Note: the PDK is modified. The flow below ran on IHP SG13G2 with a modified .lib file, in which the cells' delays, pin capacitances and power were randomly rescaled. The results are therefore not those of the original IHP SG13G2. The other PDK files (.lef, .gds, wire RC) are unchanged.

<file path="config.mk">
export PLATFORM = ihp-sg13g2
export DESIGN_NAME = nibble_serial_adder
export DESIGN_NICKNAME = d
export VERILOG_FILES = /design/src/rtl/nibble_serial_adder_pkg.sv /design/src/rtl/Adder_4bit.sv /design/src/rtl/nibble_serial_adder.sv
export SDC_FILE = /design/constraint.sdc
export NUM_CORES = 1
export LEC_CHECK = 0
export ABC_CLOCK_PERIOD_IN_PS = 2100
export BUFFER_PORTS_ARGS = -buffer_cell sg13g2_buf_2
export CELL_PAD_IN_SITES_DETAIL_PLACEMENT = 1
export CELL_PAD_IN_SITES_GLOBAL_PLACEMENT = 1
export CORE_MARGIN = 22
export CORE_UTILIZATION = 36
export CTS_CLUSTER_DIAMETER = 80
export DETAILED_ROUTE_END_ITERATION = 12
export LIB_FILES = /design/modified/sg13g2_stdcell_typ_1p20V_25C.lib
export PLACE_DENSITY = 0.71
export SYNTH_ARGS = -nofsm -noshare
export SYNTH_HDL_FRONTEND = slang
export SYNTH_HIERARCHICAL = 1
export SYNTH_SLANG_ARGS = --single-unit
</file>
<file path="constraint.sdc">
create_clock -name CLK -period 2.1 [get_ports CLK]
set_clock_uncertainty 0.15 [all_clocks]
set_input_delay 0.105 -clock CLK [delete_from_list [all_inputs] [get_ports CLK]]
set_output_delay 0.105 -clock CLK [all_outputs]
set_load 0.01 [all_outputs]
</file>
<file path="src/rtl/nibble_serial_adder_pkg.sv">
// Shared definitions for the nibble-serial multi-word adder.
package nibble_serial_adder_pkg;

  localparam int unsigned NIBBLES_DEFAULT = 4;

  typedef enum logic [1:0] {
    ST_IDLE = 2'd0,
    ST_ADD  = 2'd1,
    ST_DONE = 2'd2
  } state_e;

  // Width of the nibble index: clog2(nibbles), never below one bit.
  function automatic int unsigned idx_width(input int unsigned nibbles);
    return (nibbles > 1) ? $clog2(nibbles) : 1;
  endfunction

endpackage

</file>
<file path="src/rtl/Adder_4bit.sv">
// Combinational 4-bit adder with carry-in and carry-out.
module Adder_4bit (
  input  logic [3:0] A,
  input  logic [3:0] B,
  input  logic       C_in,
  output logic [3:0] S,
  output logic       C_out
);

  // Plain 4-bit add, carry appears in bit 4.
  assign {C_out, S} = 5'(A) + 5'(B) + 5'(C_in);

endmodule

</file>
<file path="src/rtl/nibble_serial_adder.sv">
// Nibble-serial adder: streams latched wide operands LSB nibble first
// through a single Adder_4bit, one nibble per clock, with a start/busy/done
// handshake. Optional signed-overflow output V is built when the macro
// NIBBLE_SERIAL_ADDER_OVF_EN is defined.
module nibble_serial_adder
  import nibble_serial_adder_pkg::*;
#(
  parameter int unsigned NIBBLES = NIBBLES_DEFAULT
) (
  input  logic                 CLK,
  input  logic                 nRST,
  input  logic                 start,
  input  logic [4*NIBBLES-1:0] A,
  input  logic [4*NIBBLES-1:0] B,
  input  logic                 C_in,
  output logic [4*NIBBLES-1:0] S,
  output logic                 C_out,
  output logic                 busy,
  output logic                 done
`ifdef NIBBLE_SERIAL_ADDER_OVF_EN
  ,
  output logic                 V
`endif
);

  localparam int unsigned IW = idx_width(NIBBLES);

  state_e                    state_q, state_n;
  logic [NIBBLES-1:0][3:0]   a_q, a_n;
  logic [NIBBLES-1:0][3:0]   b_q, b_n;
  logic [NIBBLES-1:0][3:0]   s_q, s_n;
  logic                      carry_q, carry_n;
  logic [IW-1:0]             idx_q, idx_n;
  logic                      cout_q, cout_n;
  logic                      busy_q, busy_n;
  logic                      done_q, done_n;
  logic                      last_nib;
  logic [3:0]                add_s;
  logic                      add_co;
`ifdef NIBBLE_SERIAL_ADDER_OVF_EN
  logic                      v_q, v_n;
`endif

  // The only adder in the block; fed with the current nibble pair.
  Adder_4bit u_adder (
    .A     (a_q[idx_q]),
    .B     (b_q[idx_q]),
    .C_in  (carry_q),
    .S     (add_s),
    .C_out (add_co)
  );

  assign last_nib = (idx_q == IW'(NIBBLES - 1));

  // Next-state and datapath update; everything holds unless a state acts.
  always_comb begin
    state_n = state_q;
    a_n     = a_q;
    b_n     = b_q;
    s_n     = s_q;
    carry_n = carry_q;
    idx_n   = idx_q;
    cout_n  = cout_q;
`ifdef NIBBLE_SERIAL_ADDER_OVF_EN
    v_n     = v_q;
`endif
    unique case (state_q)
      ST_IDLE: begin
        if (start) begin
          a_n     = A;
          b_n     = B;
          carry_n = C_in;
          idx_n   = '0;
          s_n     = '0;
          cout_n  = 1'b0;
`ifdef NIBBLE_SERIAL_ADDER_OVF_EN
          v_n     = 1'b0;
`endif
          state_n = ST_ADD;
        end
      end
      ST_ADD: begin
        s_n[idx_q] = add_s;
        carry_n    = add_co;
        idx_n      = idx_q + IW'(1);
        if (last_nib) begin
          cout_n  = add_co;
`ifdef NIBBLE_SERIAL_ADDER_OVF_EN
          v_n     = (a_q[NIBBLES-1][3] == b_q[NIBBLES-1][3]) &&
                    (add_s[3] != a_q[NIBBLES-1][3]);
`endif
          state_n = ST_DONE;
        end
      end
      ST_DONE: state_n = ST_IDLE;
      default: state_n = ST_IDLE;
    endcase
    busy_n = (state_n != ST_IDLE);
    done_n = (state_n == ST_DONE);
  end

  // State and datapath registers; reset aborts any operation in flight.
  always_ff @(posedge CLK or negedge nRST) begin
    if (!nRST) begin
      state_q <= ST_IDLE;
      a_q     <= '0;
      b_q     <= '0;
      s_q     <= '0;
      carry_q <= 1'b0;
      idx_q   <= '0;
      cout_q  <= 1'b0;
      busy_q  <= 1'b0;
      done_q  <= 1'b0;
`ifdef NIBBLE_SERIAL_ADDER_OVF_EN
      v_q     <= 1'b0;
`endif
    end else begin
      state_q <= state_n;
      a_q     <= a_n;
      b_q     <= b_n;
      s_q     <= s_n;
      carry_q <= carry_n;
      idx_q   <= idx_n;
      cout_q  <= cout_n;
      busy_q  <= busy_n;
      done_q  <= done_n;
`ifdef NIBBLE_SERIAL_ADDER_OVF_EN
      v_q     <= v_n;
`endif
    end
  end

  assign S     = s_q;
  assign C_out = cout_q;
  assign busy  = busy_q;
  assign done  = done_q;
`ifdef NIBBLE_SERIAL_ADDER_OVF_EN
  assign V     = v_q;
`endif

endmodule

</file>
<file path="ihp-sg13g2_excerpts/config.mk">
# Excerpt of ihp-sg13g2/config.mk
# The design's config.mk overrides what is set with ?=.
export DONT_USE_CELLS += \
sg13g2_lgcp_1 \
sg13g2_sighold \
sg13g2_slgcp_1 \
sg13g2_dfrbp_2
export MIN_ROUTING_LAYER    ?= Metal2
export MAX_ROUTING_LAYER    ?= Metal5
</file>
<file path="ihp-sg13g2_excerpts/tech.lef">
# Excerpt of ihp-sg13g2/lef/sg13g2_tech.lef
LAYER Metal2
  TYPE ROUTING ;
  DIRECTION VERTICAL ;
  PITCH 0.48 ;
  WIDTH 0.20 ;
END Metal2
LAYER Metal3
  TYPE ROUTING ;
  DIRECTION HORIZONTAL ;
  PITCH 0.42 ;
  WIDTH 0.20 ;
END Metal3
LAYER Metal4
  TYPE ROUTING ;
  DIRECTION VERTICAL ;
  PITCH 0.48 ;
  WIDTH 0.20 ;
END Metal4
LAYER Metal5
  TYPE ROUTING ;
  DIRECTION HORIZONTAL ;
  PITCH 0.42 ;
  WIDTH 0.20 ;
END Metal5
# Excerpt of ihp-sg13g2/lef/sg13g2_stdcell.lef
SITE CoreSite
  CLASS CORE ;
  SIZE 0.48 BY 3.78 ;
END CoreSite
</file>
<file path="ihp-sg13g2_excerpts/setRC.tcl">
# Excerpt of ihp-sg13g2/setRC.tcl
# kohm/um and pF/um, for estimates until the routed wires are extracted.
set_layer_rc -layer Metal2 -resistance 2.53519E-03 -capacitance 1.69121E-04
set_layer_rc -layer Metal3 -resistance 1.54329E-03 -capacitance 1.82832E-04
set_layer_rc -layer Metal4 -resistance 6.31424E-04 -capacitance 1.66454E-04
set_layer_rc -layer Metal5 -resistance 6.84051E-04 -capacitance 8.57431E-05
set_wire_rc -signal -resistance 2.07259E-03 -capacitance 1.73072E-04
set_wire_rc -clock -resistance 2.48603E-03 -capacitance 1.44812E-04
</file>
<file path="ihp-sg13g2_excerpts/modified/cells.lib">
/* modified .lib (not the original values) */
/* An excerpt, not the whole library; the values are the modified ones that the flow read. It holds,
   for a selection of cell families, the type with the most instances after synthesis of run 1. It
   also covers part of the worst setup path after layout of run 1. Some of that path's arcs have
   their delay table, with only the index points near the path's slews and loads. Where several
   tables fit an arc's edges, the slowest sets its delay; tables that set no delay on this path are
   left out. The other tables are samples, cut to their first index points. Everything else is left
   out. */
/* /design/modified/sg13g2_stdcell_typ_1p20V_25C.lib (modified) */
library (sg13g2_stdcell_typ_1p20V_25C) {
  delay_model : table_lookup;
  capacitive_load_unit (1,pf);
  leakage_power_unit : "1pW";
  time_unit : "1ns";
  voltage_unit : "1V";
  nom_voltage : 1.2;
  power_lut_template (POWER_7x7ds1) {
    variable_1 : input_transition_time;
    variable_2 : total_output_net_capacitance;
  }
  lu_table_template (TIMING_DELAY_7x7ds1) {
    variable_1 : input_net_transition;
    variable_2 : total_output_net_capacitance;
  }
  power_lut_template (passive_POWER_7x1ds1) {
    variable_1 : input_transition_time;
  }
  cell (sg13g2_a21oi_1) {
    area : 9.072;
    cell_leakage_power : 149.965;
    pin (Y) {
      direction : "output";
      function : "!((A1*A2)+B1)";
    }
    pin (A1) {
      direction : "input";
      capacitance : 0.00400851;
    }
    pin (A2) {
      direction : "input";
      capacitance : 0.00405582;
    }
    pin (B1) {
      direction : "input";
      capacitance : 0.00382813;
    }
  }
  cell (sg13g2_a21oi_2) {
    area : 14.5152;
    pin (Y) {
      direction : "output";
      function : "!((A1*A2)+B1)";
      timing () {
        related_pin : "B1";
        timing_sense : negative_unate;
        timing_type : combinational;
        when : "(A1 * !A2)";
        cell_rise (TIMING_DELAY_7x7ds1) {
          index_1 ("0.0186, 0.0966");
          index_2 ("0.001, 0.0468, 0.078");
          values ( \
            "0.0566809, 0.249849, 0.377502", \
            "0.0931366, 0.299532, 0.427513" \
          );
        }
      }
    }
    pin (A1) {
      direction : "input";
      capacitance : 0.00773134;
    }
    pin (A2) {
      direction : "input";
      capacitance : 0.00808677;
    }
    pin (B1) {
      direction : "input";
      capacitance : 0.00750135;
    }
  }
  cell (sg13g2_and2_1) {
    area : 9.072;
    cell_leakage_power : 232.561;
    pin (X) {
      direction : "output";
      function : "(A*B)";
      timing () {
        related_pin : "A";
        timing_sense : positive_unate;
        timing_type : combinational;
        cell_rise (TIMING_DELAY_7x7ds1) {
          index_1 ("0.0186, 0.0966");
          index_2 ("0.001, 0.0234");
          values ( \
            "0.0981203, 0.199921", \
            "0.145761, 0.249003" \
          );
        }
      }
    }
    pin (A) {
      direction : "input";
      capacitance : 0.00284767;
    }
    pin (B) {
      direction : "input";
      capacitance : 0.00284045;
    }
  }
  cell (sg13g2_buf_2) {
    area : 9.072;
    cell_leakage_power : 236.008;
    pin (X) {
      direction : "output";
      function : "A";
      timing () {
        related_pin : "A";
        timing_sense : positive_unate;
        timing_type : combinational;
        cell_rise (TIMING_DELAY_7x7ds1) {
          index_1 ("0.0186, 0.0966, 0.174");
          index_2 ("0.001, 0.0468");
          values ( \
            "0.056629, 0.127464", \
            "0.0944435, 0.16637", \
            "0.11891, 0.192333" \
          );
        }
      }
    }
    pin (A) {
      direction : "input";
      capacitance : 0.00251449;
    }
  }
  cell (sg13g2_dfrbpq_1) {
    area : 48.9888;
    cell_leakage_power : 551.357;
    pin (Q) {
      direction : "output";
      function : "IQ";
    }
    pin (CLK) {
      direction : "input";
      capacitance : 0.00340671;
      internal_power () {
        rise_power (passive_POWER_7x1ds1) {
          index_1 ("0.0186, 0.0966");
          values ( \
            "0.00740136, 0.00714254" \
          );
        }
      }
    }
    pin (D) {
      direction : "input";
      capacitance : 0.00174613;
    }
    pin (RESET_B) {
      direction : "input";
      capacitance : 0.00625659;
    }
    ff (IQ,IQN) {
      clear : "RESET_B'";
      clocked_on : "CLK";
      next_state : "D";
    }
  }
  cell (sg13g2_dfrbpq_2) {
    area : 50.8032;
    pin (Q) {
      direction : "output";
      function : "IQ";
      timing () {
        related_pin : "CLK";
        timing_sense : non_unate;
        timing_type : rising_edge;
        cell_rise (TIMING_DELAY_7x7ds1) {
          index_1 ("0.0186, 0.0966, 0.174");
          index_2 ("0.001, 0.0468");
          values ( \
            "0.182552, 0.260777", \
            "0.223481, 0.301696", \
            "0.251479, 0.329677" \
          );
        }
      }
    }
    pin (CLK) {
      direction : "input";
      capacitance : 0.00341824;
    }
    pin (D) {
      direction : "input";
      capacitance : 0.00175063;
    }
    pin (RESET_B) {
      direction : "input";
      capacitance : 0.00631079;
    }
    ff (IQ,IQN) {
      clear : "RESET_B'";
      clocked_on : "CLK";
      next_state : "D";
    }
  }
  cell (sg13g2_inv_1) {
    area : 5.4432;
    cell_leakage_power : 131.047;
    pin (Y) {
      direction : "output";
      function : "!(A)";
    }
    pin (A) {
      direction : "input";
      capacitance : 0.00309685;
    }
  }
  cell (sg13g2_inv_2) {
    area : 7.2576;
    pin (Y) {
      direction : "output";
      function : "!(A)";
      timing () {
        related_pin : "A";
        timing_sense : negative_unate;
        timing_type : combinational;
        cell_fall (TIMING_DELAY_7x7ds1) {
          index_1 ("0.0966, 0.174");
          index_2 ("0.001, 0.0468, 0.078");
          values ( \
            "0.0526959, 0.180563, 0.238762", \
            "0.0661618, 0.232833, 0.301242" \
          );
        }
      }
    }
    pin (A) {
      direction : "input";
      capacitance : 0.00612887;
    }
  }
  cell (sg13g2_mux2_1) {
    area : 18.144;
    cell_leakage_power : 339.948;
    pin (X) {
      direction : "output";
      function : "(!S*A0)+(S*A1)";
      internal_power () {
        related_pin : "S";
        rise_power (POWER_7x7ds1) {
          index_1 ("0.0186, 0.0966");
          index_2 ("0.001, 0.0234");
          values ( \
            "0.0087137, 0.00907908", \
            "0.00862601, 0.00897286" \
          );
        }
      }
    }
    pin (A0) {
      direction : "input";
      capacitance : 0.00386496;
    }
    pin (A1) {
      direction : "input";
      capacitance : 0.00400961;
    }
    pin (S) {
      direction : "input";
      capacitance : 0.00701993;
    }
  }
  cell (sg13g2_mux4_1) {
    area : 38.1024;
    pin (X) {
      direction : "output";
      function : "(A0*(!S0*!S1))+(A1*(S0*!S1))+(A2*(!S0*S1))+(A3*(S0*S1))";
      timing () {
        related_pin : "S0";
        timing_sense : negative_unate;
        timing_type : combinational;
        when : "(A2 * !A3 * S1)";
        cell_fall (TIMING_DELAY_7x7ds1) {
          index_1 ("0.0186, 0.0966");
          index_2 ("0.001, 0.0234, 0.039");
          values ( \
            "0.20068, 0.284052, 0.325485", \
            "0.241461, 0.324688, 0.366232" \
          );
        }
      }
    }
    pin (A0) {
      direction : "input";
      capacitance : 0.00386754;
    }
    pin (A1) {
      direction : "input";
      capacitance : 0.00383604;
    }
    pin (A2) {
      direction : "input";
      capacitance : 0.00386566;
    }
    pin (A3) {
      direction : "input";
      capacitance : 0.00395151;
    }
    pin (S0) {
      direction : "input";
      capacitance : 0.0114658;
    }
    pin (S1) {
      direction : "input";
      capacitance : 0.00697509;
    }
  }
  cell (sg13g2_nand3_1) {
    area : 9.072;
    cell_leakage_power : 195.294;
    pin (Y) {
      direction : "output";
      function : "!(A*B*C)";
      timing () {
        related_pin : "A";
        timing_sense : negative_unate;
        timing_type : combinational;
        cell_rise (TIMING_DELAY_7x7ds1) {
          index_1 ("0.0186, 0.0966");
          index_2 ("0.001, 0.0234, 0.039");
          values ( \
            "0.0294614, 0.102795, 0.15252", \
            "0.0566883, 0.152223, 0.203547" \
          );
        }
      }
    }
    pin (A) {
      direction : "input";
      capacitance : 0.00325414;
    }
    pin (B) {
      direction : "input";
      capacitance : 0.00340072;
    }
    pin (C) {
      direction : "input";
      capacitance : 0.00336646;
    }
  }
  cell (sg13g2_nor2_2) {
    area : 10.8864;
    cell_leakage_power : 223.912;
    pin (Y) {
      direction : "output";
      function : "!(A+B)";
    }
    pin (A) {
      direction : "input";
      capacitance : 0.00539709;
    }
    pin (B) {
      direction : "input";
      capacitance : 0.00521202;
    }
  }
  cell (sg13g2_nor3_2) {
    area : 16.3296;
    pin (Y) {
      direction : "output";
      function : "!(A+B+C)";
      timing () {
        related_pin : "A";
        timing_sense : negative_unate;
        timing_type : combinational;
        cell_fall (TIMING_DELAY_7x7ds1) {
          index_1 ("0.0966, 0.174, 0.3294");
          index_2 ("0.001, 0.0468");
          values ( \
            "0.0945445, 0.214214", \
            "0.124174, 0.275415", \
            "0.164985, 0.368801" \
          );
        }
      }
    }
    pin (A) {
      direction : "input";
      capacitance : 0.00535651;
    }
    pin (B) {
      direction : "input";
      capacitance : 0.00534917;
    }
    pin (C) {
      direction : "input";
      capacitance : 0.00518182;
    }
  }
  cell (sg13g2_o21ai_1) {
    area : 9.072;
    cell_leakage_power : 229.218;
    pin (Y) {
      direction : "output";
      function : "!((A1+A2)*B1)";
      timing () {
        related_pin : "A2";
        timing_sense : negative_unate;
        timing_type : combinational;
        cell_rise (TIMING_DELAY_7x7ds1) {
          index_1 ("0.0186, 0.0966, 0.174");
          index_2 ("0.001, 0.0234");
          values ( \
            "0.100592, 0.372146", \
            "0.151184, 0.433426", \
            "0.186692, 0.493287" \
          );
        }
      }
      internal_power () {
        related_pin : "B1";
        rise_power (POWER_7x7ds1) {
          index_1 ("0.0186, 0.0966");
          index_2 ("0.001, 0.0234");
          values ( \
            "0.00138091, 0.00179967", \
            "0.00125586, 0.00160722" \
          );
        }
      }
    }
    pin (A1) {
      direction : "input";
      capacitance : 0.00441673;
    }
    pin (A2) {
      direction : "input";
      capacitance : 0.00437619;
    }
    pin (B1) {
      direction : "input";
      capacitance : 0.00420462;
    }
  }
  cell (sg13g2_or2_1) {
    area : 9.072;
    cell_leakage_power : 118.342;
    pin (X) {
      direction : "output";
      function : "(A+B)";
      timing () {
        related_pin : "A";
        timing_sense : positive_unate;
        timing_type : combinational;
        cell_rise (TIMING_DELAY_7x7ds1) {
          index_1 ("0.0186, 0.0966");
          index_2 ("0.001, 0.0234, 0.039");
          values ( \
            "0.0856774, 0.185958, 0.251976", \
            "0.142166, 0.243243, 0.309341" \
          );
        }
      }
    }
    pin (A) {
      direction : "input";
      capacitance : 0.00338219;
    }
    pin (B) {
      direction : "input";
      capacitance : 0.00314705;
    }
  }
  cell (sg13g2_xnor2_1) {
    area : 14.5152;
    cell_leakage_power : 307.732;
    pin (Y) {
      direction : "output";
      function : "!(A^B)";
      timing () {
        related_pin : "B";
        timing_sense : positive_unate;
        timing_type : combinational;
        when : "A";
        cell_rise (TIMING_DELAY_7x7ds1) {
          index_1 ("0.0186, 0.0966, 0.174");
          index_2 ("0.001, 0.0234");
          values ( \
            "0.115042, 0.227974", \
            "0.169559, 0.285039", \
            "0.205638, 0.322628" \
          );
        }
      }
    }
    pin (A) {
      direction : "input";
      capacitance : 0.00618397;
    }
    pin (B) {
      direction : "input";
      capacitance : 0.00559714;
    }
  }
}
</file>
(results with the modified .lib)
# ---- Yosys cells after proc, flatten, opt, wreduce, memory -nomap -nowiden
# Index checks and enable logic that the tools add are counted.
dict set report word_totals {
  ff_bits 56
  out_inout_bits 19
  wordCells 54
}
dict set report op_classes {
  add_sub_neg 3
  order_cmp 2
  n_eq_ne 5
  muxes 19
  reduce_logical 7
}
# cell n
set ops {}
lappend ops {{one-hot mux 16 bit (2 select lines)} 1}
lappend ops {{binary-select mux 4 bit (select 2 bit)} 2}
lappend ops {{bitwise mux 16 bit} 1}
lappend ops {{two-way mux 16 bit} 1}
lappend ops {{two-way mux 4 bit} 3}
lappend ops {{demux 4 bit (select 2 bit)} 1}
lappend ops {{one-hot mux 2 bit (2 select lines)} 2}
lappend ops {{two-way mux 2 bit} 3}
lappend ops {{adder 4 x 4 -> 5 bit} 1}
lappend ops {{adder 5 x 1 -> 5 bit} 1}
lappend ops {{equality test 2 bit (second input constant)} 2}
lappend ops {{inequality test 2 bit (second input constant)} 2}
lappend ops {{one-hot mux 1 bit (2 select lines)} 2}
lappend ops {{AND reduction 2 bit} 2}
lappend ops {{nonzero test 2 bit} 2}
lappend ops {{less-than comparator 2 x 3 -> 1 bit (second input constant)} 1}
lappend ops {{two-way mux 1 bit} 3}
lappend ops {{AND reduction 3 bit} 1}
lappend ops {{adder 2 x 1 -> 2 bit (second input constant)} 1}
lappend ops {{equality test 2 x 1 -> 1 bit (second input constant)} 1}
lappend ops {{greater-or-equal comparator 2 x 1 -> 1 bit (second input constant)} 1}
lappend ops {{logical NOT 2 bit} 1}
lappend ops {{logical AND 1 bit} 1}

# ---- Longest topological paths before layout
# Gate-level depths: netlist of run 1.
dict set report logic_depth {
  depth_word 6
  ltp_mapped 10
  mapped_depth_nobuf 8
}

# ---- Modules after synthesis
# The synthesis of run 1 kept the hierarchy.
# mod instances cells_per_inst area_per_inst_um2 seq_area_each_um2
set modules_own_cells {}
lappend modules_own_cells {nibble_serial_adder 1 170 4294.7 2694.4}
lappend modules_own_cells {Adder_4bit 1 21 244.9 0.0}

# ---- Worst setup path after synthesis of run 1
# No wires, ideal clock.
dict set report synth_path {
  path_kind {register to register}
  start {register idx_q[1]}
  end {register s_q (netlist bit S[11])}
  arrival_ns 1.909
  required_time_ns 1.792
  setup_slack_ns -0.117
  path_stages_with_launch 10
  path_cell_list {dfrbpq_1 -> buf_1 -> buf_2 -> mux4_1 -> nor2_2 -> nor3_2 -> o21ai_1 -> xnor2_1 -> inv_1 -> o21ai_1}
}
dict set report synth_via {
  elab_chain_cells 6
}
# element line
set synth_rtl {}
lappend synth_rtl {{from (decl)} nibble_serial_adder.sv:33} ;# logic [IW-1:0] idx_q, idx_n;
lappend synth_rtl {{from (signal assigned)} nibble_serial_adder.sv:123} ;# idx_q <= idx_n;
lappend synth_rtl {{binary-select mux 4 bit (select 2 bit), on equally long branches} {nibble_serial_adder.sv:46, nibble_serial_adder.sv:47}}
lappend synth_rtl {{two-way mux 4 bit, on equally long branches} {nibble_serial_adder.sv:46, nibble_serial_adder.sv:47}}
lappend synth_rtl {{adder 4 x 4 -> 5 bit *} Adder_4bit.sv:11} ;# assign {C_out, S} = 5'(A) + 5'(B) + 5'(C_in);
lappend synth_rtl {{adder 5 x 1 -> 5 bit *} Adder_4bit.sv:11}
lappend synth_rtl {{via add_s[3]} nibble_serial_adder.sv:38} ;# logic [3:0] add_s;
lappend synth_rtl {{bitwise mux 16 bit *} nibble_serial_adder.sv:83} ;# s_n[idx_q] = add_s;
lappend synth_rtl {{one-hot mux 16 bit (2 select lines) *} nibble_serial_adder.sv:67} ;# unique case (state_q)
lappend synth_rtl {{to (signal assigned)} nibble_serial_adder.sv:121} ;# s_q <= s_n;
lappend synth_rtl {{to (decl)} nibble_serial_adder.sv:31} ;# logic [NIBBLES-1:0][3:0] s_q, s_n;
# Mark *: on every way through the listed nets, which the timed path passes. The rest lies on a longest branch. The select of a mux whose other input is x is not followed.
# A chain may end at the register's enable or synchronous reset.

# ---- Worst setup path after layout of run 1
dict set report layout_path {
  start {register idx_q[0]}
  end {register s_q (netlist bit S[7])}
}
# The elaborated chain is that of the path after synthesis.

# ---- Cells and area after synthesis of run 1, for the excerpt's cell types
# cell_type n total_area_um2
set synth_cell_usage {}
lappend synth_cell_usage {dfrbpq_1 55 2694.4}
lappend synth_cell_usage {mux2_1 32 580.6}
lappend synth_cell_usage {o21ai_1 20 181.4}
lappend synth_cell_usage {nand3_1 18 163.3}
lappend synth_cell_usage {mux4_1 8 304.8}
lappend synth_cell_usage {buf_2 7 63.5}
lappend synth_cell_usage {inv_1 7 38.1}
lappend synth_cell_usage {xnor2_1 6 87.1}
lappend synth_cell_usage {a21oi_1 5 45.4}
lappend synth_cell_usage {nor2_2 3 32.7}
lappend synth_cell_usage {or2_1 2 18.1}
lappend synth_cell_usage {nor3_2 1 16.3}
lappend synth_cell_usage {a21oi_2 1 14.5}
lappend synth_cell_usage {and2_1 1 9.1}
lappend synth_cell_usage {inv_2 1 7.3}
lappend synth_cell_usage {{types not in the excerpt (12)} 24 283.0}
lappend synth_cell_usage {{all cells} 191 4539.6}

# ---- Worst setup path after layout of run 1, arc by arc
# With extracted wires. A load is pins plus wire; the timer also models wire resistance, so a delay can differ from the table's value at that load.
dict set report layout_path_start {
  path_kind {register to register}
  launch_clock_arrival_ns 0.2414
}
# cell_type arc edges input_wire_delay_ns input_transition_ns fanout load_pF cell_delay_ns out_arrival_ns
set layout_arcs {}
lappend layout_arcs {dfrbpq_2 CLK->Q rise->rise 0.0000 0.0537 4 0.0270 0.2452 0.4867}
lappend layout_arcs {buf_4 A->X rise->rise 0.0003 0.0721 3 0.0498 0.1402 0.6273}
lappend layout_arcs {mux4_1 S0->X rise->fall 0.0013 0.0659 2 0.0196 0.2945 0.9231}
lappend layout_arcs {a21oi_2 B1->Y fall->rise 0.0002 0.0951 2 0.0138 0.1500 1.0733}
lappend layout_arcs {nor3_2 A->Y rise->fall 0.0002 0.1261 2 0.0096 0.1305 1.2040}
lappend layout_arcs {o21ai_1 A2->Y fall->rise 0.0002 0.0828 1 0.0059 0.2039 1.4081}
lappend layout_arcs {buf_2 A->X rise->rise 0.0001 0.1709 2 0.0164 0.1425 1.5507}
lappend layout_arcs {xnor2_1 B->Y rise->rise 0.0003 0.0492 1 0.0068 0.1660 1.7171}
lappend layout_arcs {inv_2 A->Y rise->fall 0.0000 0.1648 4 0.0222 0.1393 1.8564}
lappend layout_arcs {o21ai_1 A2->Y fall->rise 0.0001 0.1030 1 0.0034 0.1851 2.0416}
dict set report layout_capture {
  arrival_ns 2.0417
  required_time_ns 2.0323
  setup_slack_ns -0.0094
}

(results with the modified .lib)
==> results by group, run 1 <==
Clock tree
  – Clk root buf: buf_4
  – Worst-Skew Late Latency: 0.25 ns
  – Worst-path clk slew: 0.06 ns
  – H-tree Lvls: 3
  – TritonCTS clock tree: built
  – TritonCTS Buffers: 9
  – Clock Sink Count: 55
  – Max clock buf depth: 2

STA
  – Crit path time final: 2.11 ns
  – Worst Max-Slew Pin Slew: 0.587 ns
  – Final Worst Setup Slack: -0.00939 ns
  – Pins Over Slew Limit: 0
  – Final hold vios: 0
  – Worst rel slew slack: 0.766
  – Final worst-path cycle share: 1.00
  – Highest Clock Rate: 474 MHz
  – Unrepaired setup endpoints after global routing: yes
  – Max-fanout violation count: 0
  – Worst hold margin: 0.0864 ns
  – Final setup fails: 3

Final layout
  – Antenna Cells: 0
  – Commonest non-fill, non-tap cells in the layout: 56 x buf_2, 53 x dfrbpq_1, 33 x dlygate4sd3_1
  – Share of cells above drive strength 1: 0.265
  – Commonest non-fill, non-tap cell in the layout: buf_2
  – Area grow syn2layout: 28.9%
  – Nets: 346

Global route
  – Initial antenna violation count: 0
  – GRT Resource Usage Total: 0.0509
  – Vias in the first global route: 2032
  – Global route total overflow: 0
  – First-pass GRT wire length: 13.5 mm
  – Largest net degree at the start of global routing: 9

Routing
  – Via count: 1854
  – Drt pass-1 iters: 4
  – Top routing layer in use: Metal4
  – Drt wl/cell: 29.2 um
  – DRC: 0
  – Initial DRC count: 53
  – Post-DR vias/cell: 6.00
  – Metal4 Wirelength: 121 um
  – Routed Wire Length: 9.01 mm
  – Metal3 routed wirelength: 4.20 mm
  – ANT nets after route: 0
  – Metal2 wire length: 4.69 mm

Setup path
  – WP buf/inv: 3
  – Worst Setup End Kind: flip-flop
  – Worst EP required: 2.03 ns
  – Data arrival time of the worst path: 2.04 ns
  – Startpoint types: flip-flop
  – Most Frequent Cell on Critical Path: o21ai_1
  – Worst setup path start: idx_q[0]
  – Critical path's slowest cell: mux4_1
  – Worst path max stage delay: 0.29 ns
  – Crit Path Category: flip-flop to flip-flop
  – CP max FO: 4
  – CP delay by family, top: compound AO/OA/AOI/OAI gates
  – Reg2reg start: idx_q[0]
  – CP Cell Sequence: buf_4, mux4_1, a21oi_2, nor3_2, o21ai_1, buf_2, xnor2_1, inv_2, o21ai_1

Die
  – Die Width: 156 um
  – Initial Util: 0.370
  – # Taps: 0
  – Die Ht: 156 um
  – Rows: 29
  – Die area: 0.0244 mm^2
  – Core ar.: 0.0123 mm^2
  – Top Ports: 55

Place
  – Dpl hpwl: 6.65 mm
  – PortBufs: 54
  – Routability cong.: 0.507
  – Post-Place Setup Slack: -0.0837 ns

Synth
  – Cell variety after synth: 27
  – Synth Register Bits: 55
  – Post-Synthesis Cells: 191
  – Netlist Area Pre-Place: 0.00454 mm^2
  – Syn avg cell area: 23.8 um^2
  – Synthesized net count: 227
  – YS warnings: 4
  – Sequential share of the synthesized area: 0.594

Run status
  – Failing checks: negative setup slack
  – Outcome: complete, but fails checks

Worst hold path
  – Worst hold path class: input port to flip-flop
  – Hold Startpoint: C_in

Flow run
  – Max_cap viols: 0
-- state kept, by name, summed over array words and instances (netlist names) --
register and count:
done 1, S 16, a_q 16, C_out 1, carry_q 1, b_q 16
idx_q 2, busy 1, state_q 1
-- synth_stat cells --
cell / instances / area share
a21o_1: 2 / 0.0056
nand2_1: 5 / 0.0080
a22oi_1: 1 / 0.0024
nor2b_2: 1 / 0.0028
buf_4: 1 / 0.0032
a21oi_2: 1 / 0.0032
nand3_1: 18 / 0.036
a21oi_1: 5 / 0.010
nand3b_1: 2 / 0.0056
mux2_1: 32 / 0.13
or3_1: 1 / 0.0028
nand2b_1: 1 / 0.0020
nor3_2: 1 / 0.0036
and2_1: 1 / 0.0020
buf_8: 3 / 0.016
inv_2: 1 / 0.0016
dfrbpq_1: 55 / 0.59
nor2_2: 3 / 0.0072
nor2_1: 3 / 0.0048
mux4_1: 8 / 0.067
xnor2_1: 6 / 0.019
inv_1: 7 / 0.0084
buf_2: 7 / 0.014
o21ai_1: 20 / 0.040
buf_1: 2 / 0.0032
xor2_1: 2 / 0.0064
or2_1: 2 / 0.0040
-- final timing paths --
kind	slack, ns	to	cells after the start
max	-0.009	S[7]	9
min	0.09	carry_q	4
max reg2reg	-0.009	S[7]	9
min reg2reg	0.21	a_q[2]	1
max in group asynchronous	0.90	busy	4
min in group asynchronous	0.30	a_q[7]	2
-- area by class of cell --
cell class              instances  area (um^2)
inverters                       8         49.0
flip-flops and latches         55         2700
fillers                       780         6410
repair buffers                121         1310
clock buffers                  10          145
multi-input cells             115         1650
-- per-stage QoR --
step | TNS (ns) | instance area (um^2) | util | std cells
CTS | 0 | 5760 | 0.470 | 301
finish | -0.0123 | 5850 | 0.477 | 309
global route | -0.697 | 5850 | 0.477 | 309
detailed placement | -0.410 | 5070 | 0.413 | 257
global placement | -0.168 | 5070 | 0.413 | 257
floorplan | 0 | 4570 | - | 191
-- worst min-delay path, stage by stage --
cell and delay (ns):
buf_2 0.06, nand2_1 0.06, a21oi_2 0.09, a21o_1 0.13
-- what timing repair did --
item	CTS	global route
resized for setup	1	5
setup buffers	1	8
pin swaps	1	7
endpoints found under the hold margin	34	0
hold buffers	33	0
endpoints found under the setup margin	9	10
cloned	0	0
-- per-layer routing --
layer	up-vias	GRT usage
Metal1	969	-
Metal5	-	0
Metal4	0	0
Metal3	23	0.0872
Metal2	862	0.120
-- kinds of logic (layout without fill, tap and decap cells) --
| group | after synthesis | after routing | share of synthesized area |
|---|---|---|---|
| DFF | 55 | 55 | 0.594 |
| muxes | 40 | 40 | 0.195 |
| and+or+nand+nor | 38 | 38 | 0.0787 |
| AOI/OAI and AO/OA | 29 | 29 | 0.0611 |
| buffers and inverters | 21 | 139 | 0.0460 |
| xor gates and xnor gates | 8 | 8 | 0.0256 |
Power of run 1 is not shown: default switching activity piles up to over one toggle a cycle in this logic, so the estimate is an artifact.
==> run 2: changes to the inputs <==
Settings changed: MAX_ROUTING_LAYER set to Metal4, PLACE_DENSITY 0.71 to 0.76.
(results with the modified .lib)
==> results by group, run 2 (synthesis results as in run 1) <==
Global route
  – GRT Resource Usage Total: 0.0696 (+0.0187)
  – Largest net degree at the start of global routing: 9 (unchanged)
  – Initial antenna violation count: 0 (unchanged)
  – First-pass GRT wire length: 13.4 mm (-0.42%)
  – Global route total overflow: 0 (unchanged)
  – Vias in the first global route: 2013 (-0.94%)

STA
  – Crit path time final: 1.99 ns (-0.123 ns)
  – Worst rel slew slack: 0.793 (+0.0265)
  – Max-fanout violation count: 0 (unchanged)
  – Final worst-path cycle share: 0.946 (-0.0586)
  – Unrepaired setup endpoints after global routing: yes
  – Pins Over Slew Limit: 0 (unchanged)
  – Worst Max-Slew Pin Slew: 0.520 ns (-0.0665 ns)
  – Final setup fails: 0 (-3)
  – Highest Clock Rate: 503 MHz (+6.2%)
  – Sum Neg Setup Slack: 0 ns (+0.0123 ns)
  – Final hold vios: 0 (unchanged)

Die
  – Die Ht: 156 um (unchanged)
  – Initial Util: 0.370 (unchanged)
  – Core ar.: 0.0123 mm^2 (unchanged)
  – Top Ports: 55 (unchanged)
  – Die Width: 156 um (unchanged)
  – # Taps: 0 (unchanged)
  – Rows: 29 (unchanged)
  – Die area: 0.0244 mm^2 (unchanged)

Clock tree
  – TritonCTS clock tree: built
  – H-tree Lvls: 3 (unchanged)
  – Clk root buf: buf_4
  – Max clock buf depth: 2 (unchanged)
  – Worst-Skew Late Latency: 0.24 ns (about the same)
  – Worst-path clk slew: 0.06 ns (about the same)
  – TritonCTS Buffers: 9 (unchanged)
  – Clock Sink Count: 55 (unchanged)

Final layout
  – Nets: 346 (unchanged)
  – Commonest non-fill, non-tap cell in the layout: buf_2
  – Antenna Cells: 0 (unchanged)
  – Area grow syn2layout: 28.9% (about the same)
  – Filler instances: 789 (+1.2%)
  – Share of cells above drive strength 1: 0.265 (unchanged)
  – Commonest non-fill, non-tap cells in the layout: 60 x buf_2, 53 x dfrbpq_1, 33 x dlygate4sd3_1
  – Cell Count, Final, Fillers Out: 309 (unchanged)

Setup path
  – Crit Path Category: flip-flop to flip-flop
  – Startpoint types: flip-flop
  – CP max FO: 5 (+1)
  – Critical path's slowest cell: dfrbpq_2
  – Worst path max stage delay: 0.27 ns (-0.02 ns)
  – Data arrival time of the worst path: 1.91 ns (-0.13 ns)
  – Worst Setup End Kind: flip-flop
  – Worst EP required: 2.02 ns (about the same)
  – CP Cell Sequence: buf_2, mux4_1, a22oi_1, inv_2, o21ai_1, buf_2, xnor2_1, inv_2, o21ai_1

Routing
  – Drt pass-1 iters: 4 (unchanged)
  – Drt wl/cell: 28.7 um (-1.7%)
  – ANT nets after route: 0 (unchanged)
  – Routed Wire Length: 8.86 mm (-1.7%)
  – Initial DRC count: 46 (-13%)
  – Via count: 1780 (-4.0%)
  – Post-DR vias/cell: 5.76 (-4.0%)
  – DRC: 0 (unchanged)

Place
  – Placed Instances: 258 (+0.39%)
  – PortBufs: 54 (unchanged)
  – Routability cong.: 0.630 (+24%)
  – Dpl hpwl: 6.73 mm (+1.2%)

Flow run
  – Max_cap viols: 0 (unchanged)

Worst hold path
  – Worst hold path class: input port to flip-flop

Run status
  – Outcome: completed
run 2: changes by cell type in the layout (fill, tap and decap cells not counted):
| cell | change |
|---|---|
| buf_8 | -1 |
| buf_4 | -2 |
| buf_1 | -2 |
| buf_16 | +1 |
| a21oi_1 | +2 |
| buf_2 | +4 |
| a21oi_2 | -2 |
run 2: cell type report:
cell class	instances	area, um^2	share of cell area
Timing Repair Buffer	121	1320	0.226
Inverter	8	49.0	0.00837
Sequential cell	55	2700	0.461
Clock buffer	10	145	0.0248
Multi-Input combinational cell	115	1640	0.280
run 2: final timing paths:
path / slack (ns) / cells past startpoint / to / from
max in group asynchronous: 0.90 / 4 / a_q[0] / nRST
hold reg to reg: 0.21 / 1 / b_q[9] / b_q[9]
min in group asynchronous: 0.34 / 2 / a_q[3] / nRST
setup / recovery: 0.11 / 9 / S[7] / idx_q[1]
hold / removal: 0.07 / 4 / carry_q / C_in
setup reg to reg: 0.11 / 9 / S[7] / idx_q[1]
run 2: through the flow:
stage                      util  worst slack (ns)  hold slack (ns)  instance area (um^2)
after floorplan               -            0.0197           0.0607                  4570
after global placement    0.414          -0.00498            0.158                  5080
after detailed placement  0.414           -0.0689            0.159                  5080
after CTS                 0.471            0.0130           0.0688                  5780
after global routing      0.477           -0.0650           0.0756                  5850
final                     0.477             0.114           0.0739                  5850
run 2: routing by layer:
metal / GRT usage / wire length, um / part of all wire / vias to the layer above
Metal5: - / 0 / 0 / -
Metal2: 0.120 / 4780 / 0.54 / 810
Metal1: - / - / - / 964
Metal3: 0.0840 / 4060 / 0.46 / 6
Metal4: 0 / 13 / 0.0015 / 0
run 2: what timing repair did:
item                       in CTS  in global routing
gates resized for setup         1                  4
setup buffers                   1                  7
pin swaps                       1                  6
hold endpoints to repair       36                  0
hold buffers                   33                  0
setup endpoints to repair       6                 11
run 2: critical path: cells and delay by family (launching register included):
family,cells,cell delay [ns]
muxes,1,0.22
xor gates and xnor gates,1,0.16
AOI/OAI and AO/OA,3,0.54
DFF,1,0.27
buffers and inverters,4,0.48
Power of run 2 is left out for the same reason.
==> run 3: changes to the inputs <==
Settings changed: RECOVER_POWER set to 50.
(results with the modified .lib)
==> results by group, run 3 (synthesis results as in run 1) <==
Run status
  – Outcome: completed

Die
  – Core ar.: 0.0123 mm^2 (unchanged)
  – # Taps: 0 (unchanged)
  – Die Ht: 156 um (unchanged)
  – Top Ports: 55 (unchanged)
  – Initial Util: 0.370 (unchanged)
  – Die area: 0.0244 mm^2 (unchanged)
  – Die Width: 156 um (unchanged)
  – Rows: 29 (unchanged)

STA
  – Worst hold margin: 0.0748 ns (+0.000843 ns)
  – Final worst-path cycle share: 0.946 (about the same)
  – Sum Neg Setup Slack: 0 ns (unchanged)
  – Highest Clock Rate: 503 MHz (about the same)
  – Pins Over Slew Limit: 0 (unchanged)
  – Worst Max-Slew Pin Slew: 0.520 ns (unchanged)
  – Final hold vios: 0 (unchanged)
  – Crit path time final: 1.99 ns (+0.000205 ns)
  – Worst rel slew slack: 0.793 (unchanged)
  – Unrepaired setup endpoints after global routing: yes
  – Max-fanout violation count: 0 (unchanged)
  – Final setup fails: 0 (unchanged)

Final layout
  – Cell Count, Final, Fillers Out: 309 (unchanged)
  – Finished Core Util: 0.474 (-0.00296)
  – Commonest non-fill, non-tap cell in the layout: dfrbpq_1
  – Nets: 346 (unchanged)
  – Share of cells above drive strength 1: 0.201 (-0.0647)
  – Antenna Cells: 0 (unchanged)
  – Area grow syn2layout: 28.1%
  – Commonest non-fill, non-tap cells in the layout: 53 x dfrbpq_1, 47 x buf_1, 40 x buf_2

Global route
  – Vias in the first global route: 2013 (unchanged)
  – Global route total overflow: 0 (unchanged)
  – GRT Resource Usage Total: 0.0696 (unchanged)
  – First-pass GRT wire length: 13.4 mm (unchanged)
  – Largest net degree at the start of global routing: 9 (unchanged)
  – Initial antenna violation count: 0 (unchanged)

Worst hold path
  – Worst hold path class: input port to flip-flop

Setup path
  – Startpoint types: flip-flop
  – Worst Setup End Kind: flip-flop
  – Worst EP required: 2.02 ns (about the same)
  – Data arrival time of the worst path: 1.91 ns (about the same)
  – CP max FO: 5 (unchanged)
  – Crit Path Category: flip-flop to flip-flop

Flow run
  – Max_cap viols: 0 (unchanged)

Routing
  – Initial DRC count: 50 (+8.7%)
  – ANT nets after route: 0 (unchanged)
  – Via count: 1783 (+0.17%)
  – Drt pass-1 iters: 4 (unchanged)
  – DRC: 0 (unchanged)
  – Drt wl/cell: 28.5 um (-0.52%)
  – Routed Wire Length: 8.81 mm (-0.52%)
  – Post-DR vias/cell: 5.77 (+0.17%)

Place
  – Routability cong.: 0.630 (unchanged)
  – Dpl hpwl: 6.73 mm (unchanged)
  – Placed Instances: 258 (unchanged)
  – PortBufs: 54 (unchanged)

Clock tree
  – H-tree Lvls: 3 (unchanged)
  – Clk root buf: buf_4
  – Worst-path clk slew: 0.06 ns (about the same)
  – TritonCTS clock tree: built
  – Clock Sink Count: 55 (unchanged)
  – TritonCTS Buffers: 9 (unchanged)
  – Worst-Skew Late Latency: 0.24 ns (about the same)
  – Max clock buf depth: 2 (unchanged)
## run 3: cell types whose count changed in the layout (fill, tap and decap cells not counted)
cell and delta:
buf_1 +20, buf_2 -20
## run 3: worst max-delay path, stage by stage, from the launching register on
cell and delay [ns]:
dfrbpq_2 0.27, buf_2 0.14, mux4_1 0.22, a22oi_1 0.18, inv_2 0.07, o21ai_1 0.17, buf_2 0.13, xnor2_1 0.16
inv_2 0.14, o21ai_1 0.19
## run 3: path summary, 6_finish.rpt
kind	startpoint	to	slack, ns	cells after the start
max in group asynchronous	nRST	a_q[0]	0.81	4
max	idx_q[1]	S[7]	0.11	9
min in group asynchronous	nRST	a_q[3]	0.44	2
min	C_in	carry_q	0.07	4
min reg2reg	b_q[9]	b_q[9]	0.21	1
max reg2reg	idx_q[1]	S[7]	0.11	9
## run 3: layout make-up
type / count / area (um^2)
inverters: 8 / 49.0
flip-flops and latches: 55 / 2700
fillers: 792 / 6440
multi-input cells: 115 / 1640
clock buffers: 10 / 145
repair buffers: 121 / 1290
## run 3: stage by stage
step / setup slack [ns] / instance area (um^2)
after global placement: -0.00498 / 5080
final: 0.114 / 5820
after global routing: -0.0650 / 5820
after CTS: 0.0130 / 5780
after detailed placement: -0.0689 / 5080
after floorplan: 0.0197 / 4570
## run 3: routing by layer
layer / wire length (um) / vias up / track usage / part of all wire
Metal5: 0 / - / - / 0
Metal1: - / 965 / - / -
Metal2: 4760 / 812 / 0.120 / 0.54
Metal3: 4040 / 6 / 0.0840 / 0.46
Metal4: 13 / 0 / 0 / 0.0015
## run 3: what timing repair did
action / CTS / global route
setup buffers: 1 / 7
hold buffers: 33 / 0
hold endpoints to repair: 36 / 0
endpoints found under the setup margin: 6 / 11
pin swaps: 1 / 6
gates resized for setup: 1 / 4
Power of run 3 is left out for the same reason.
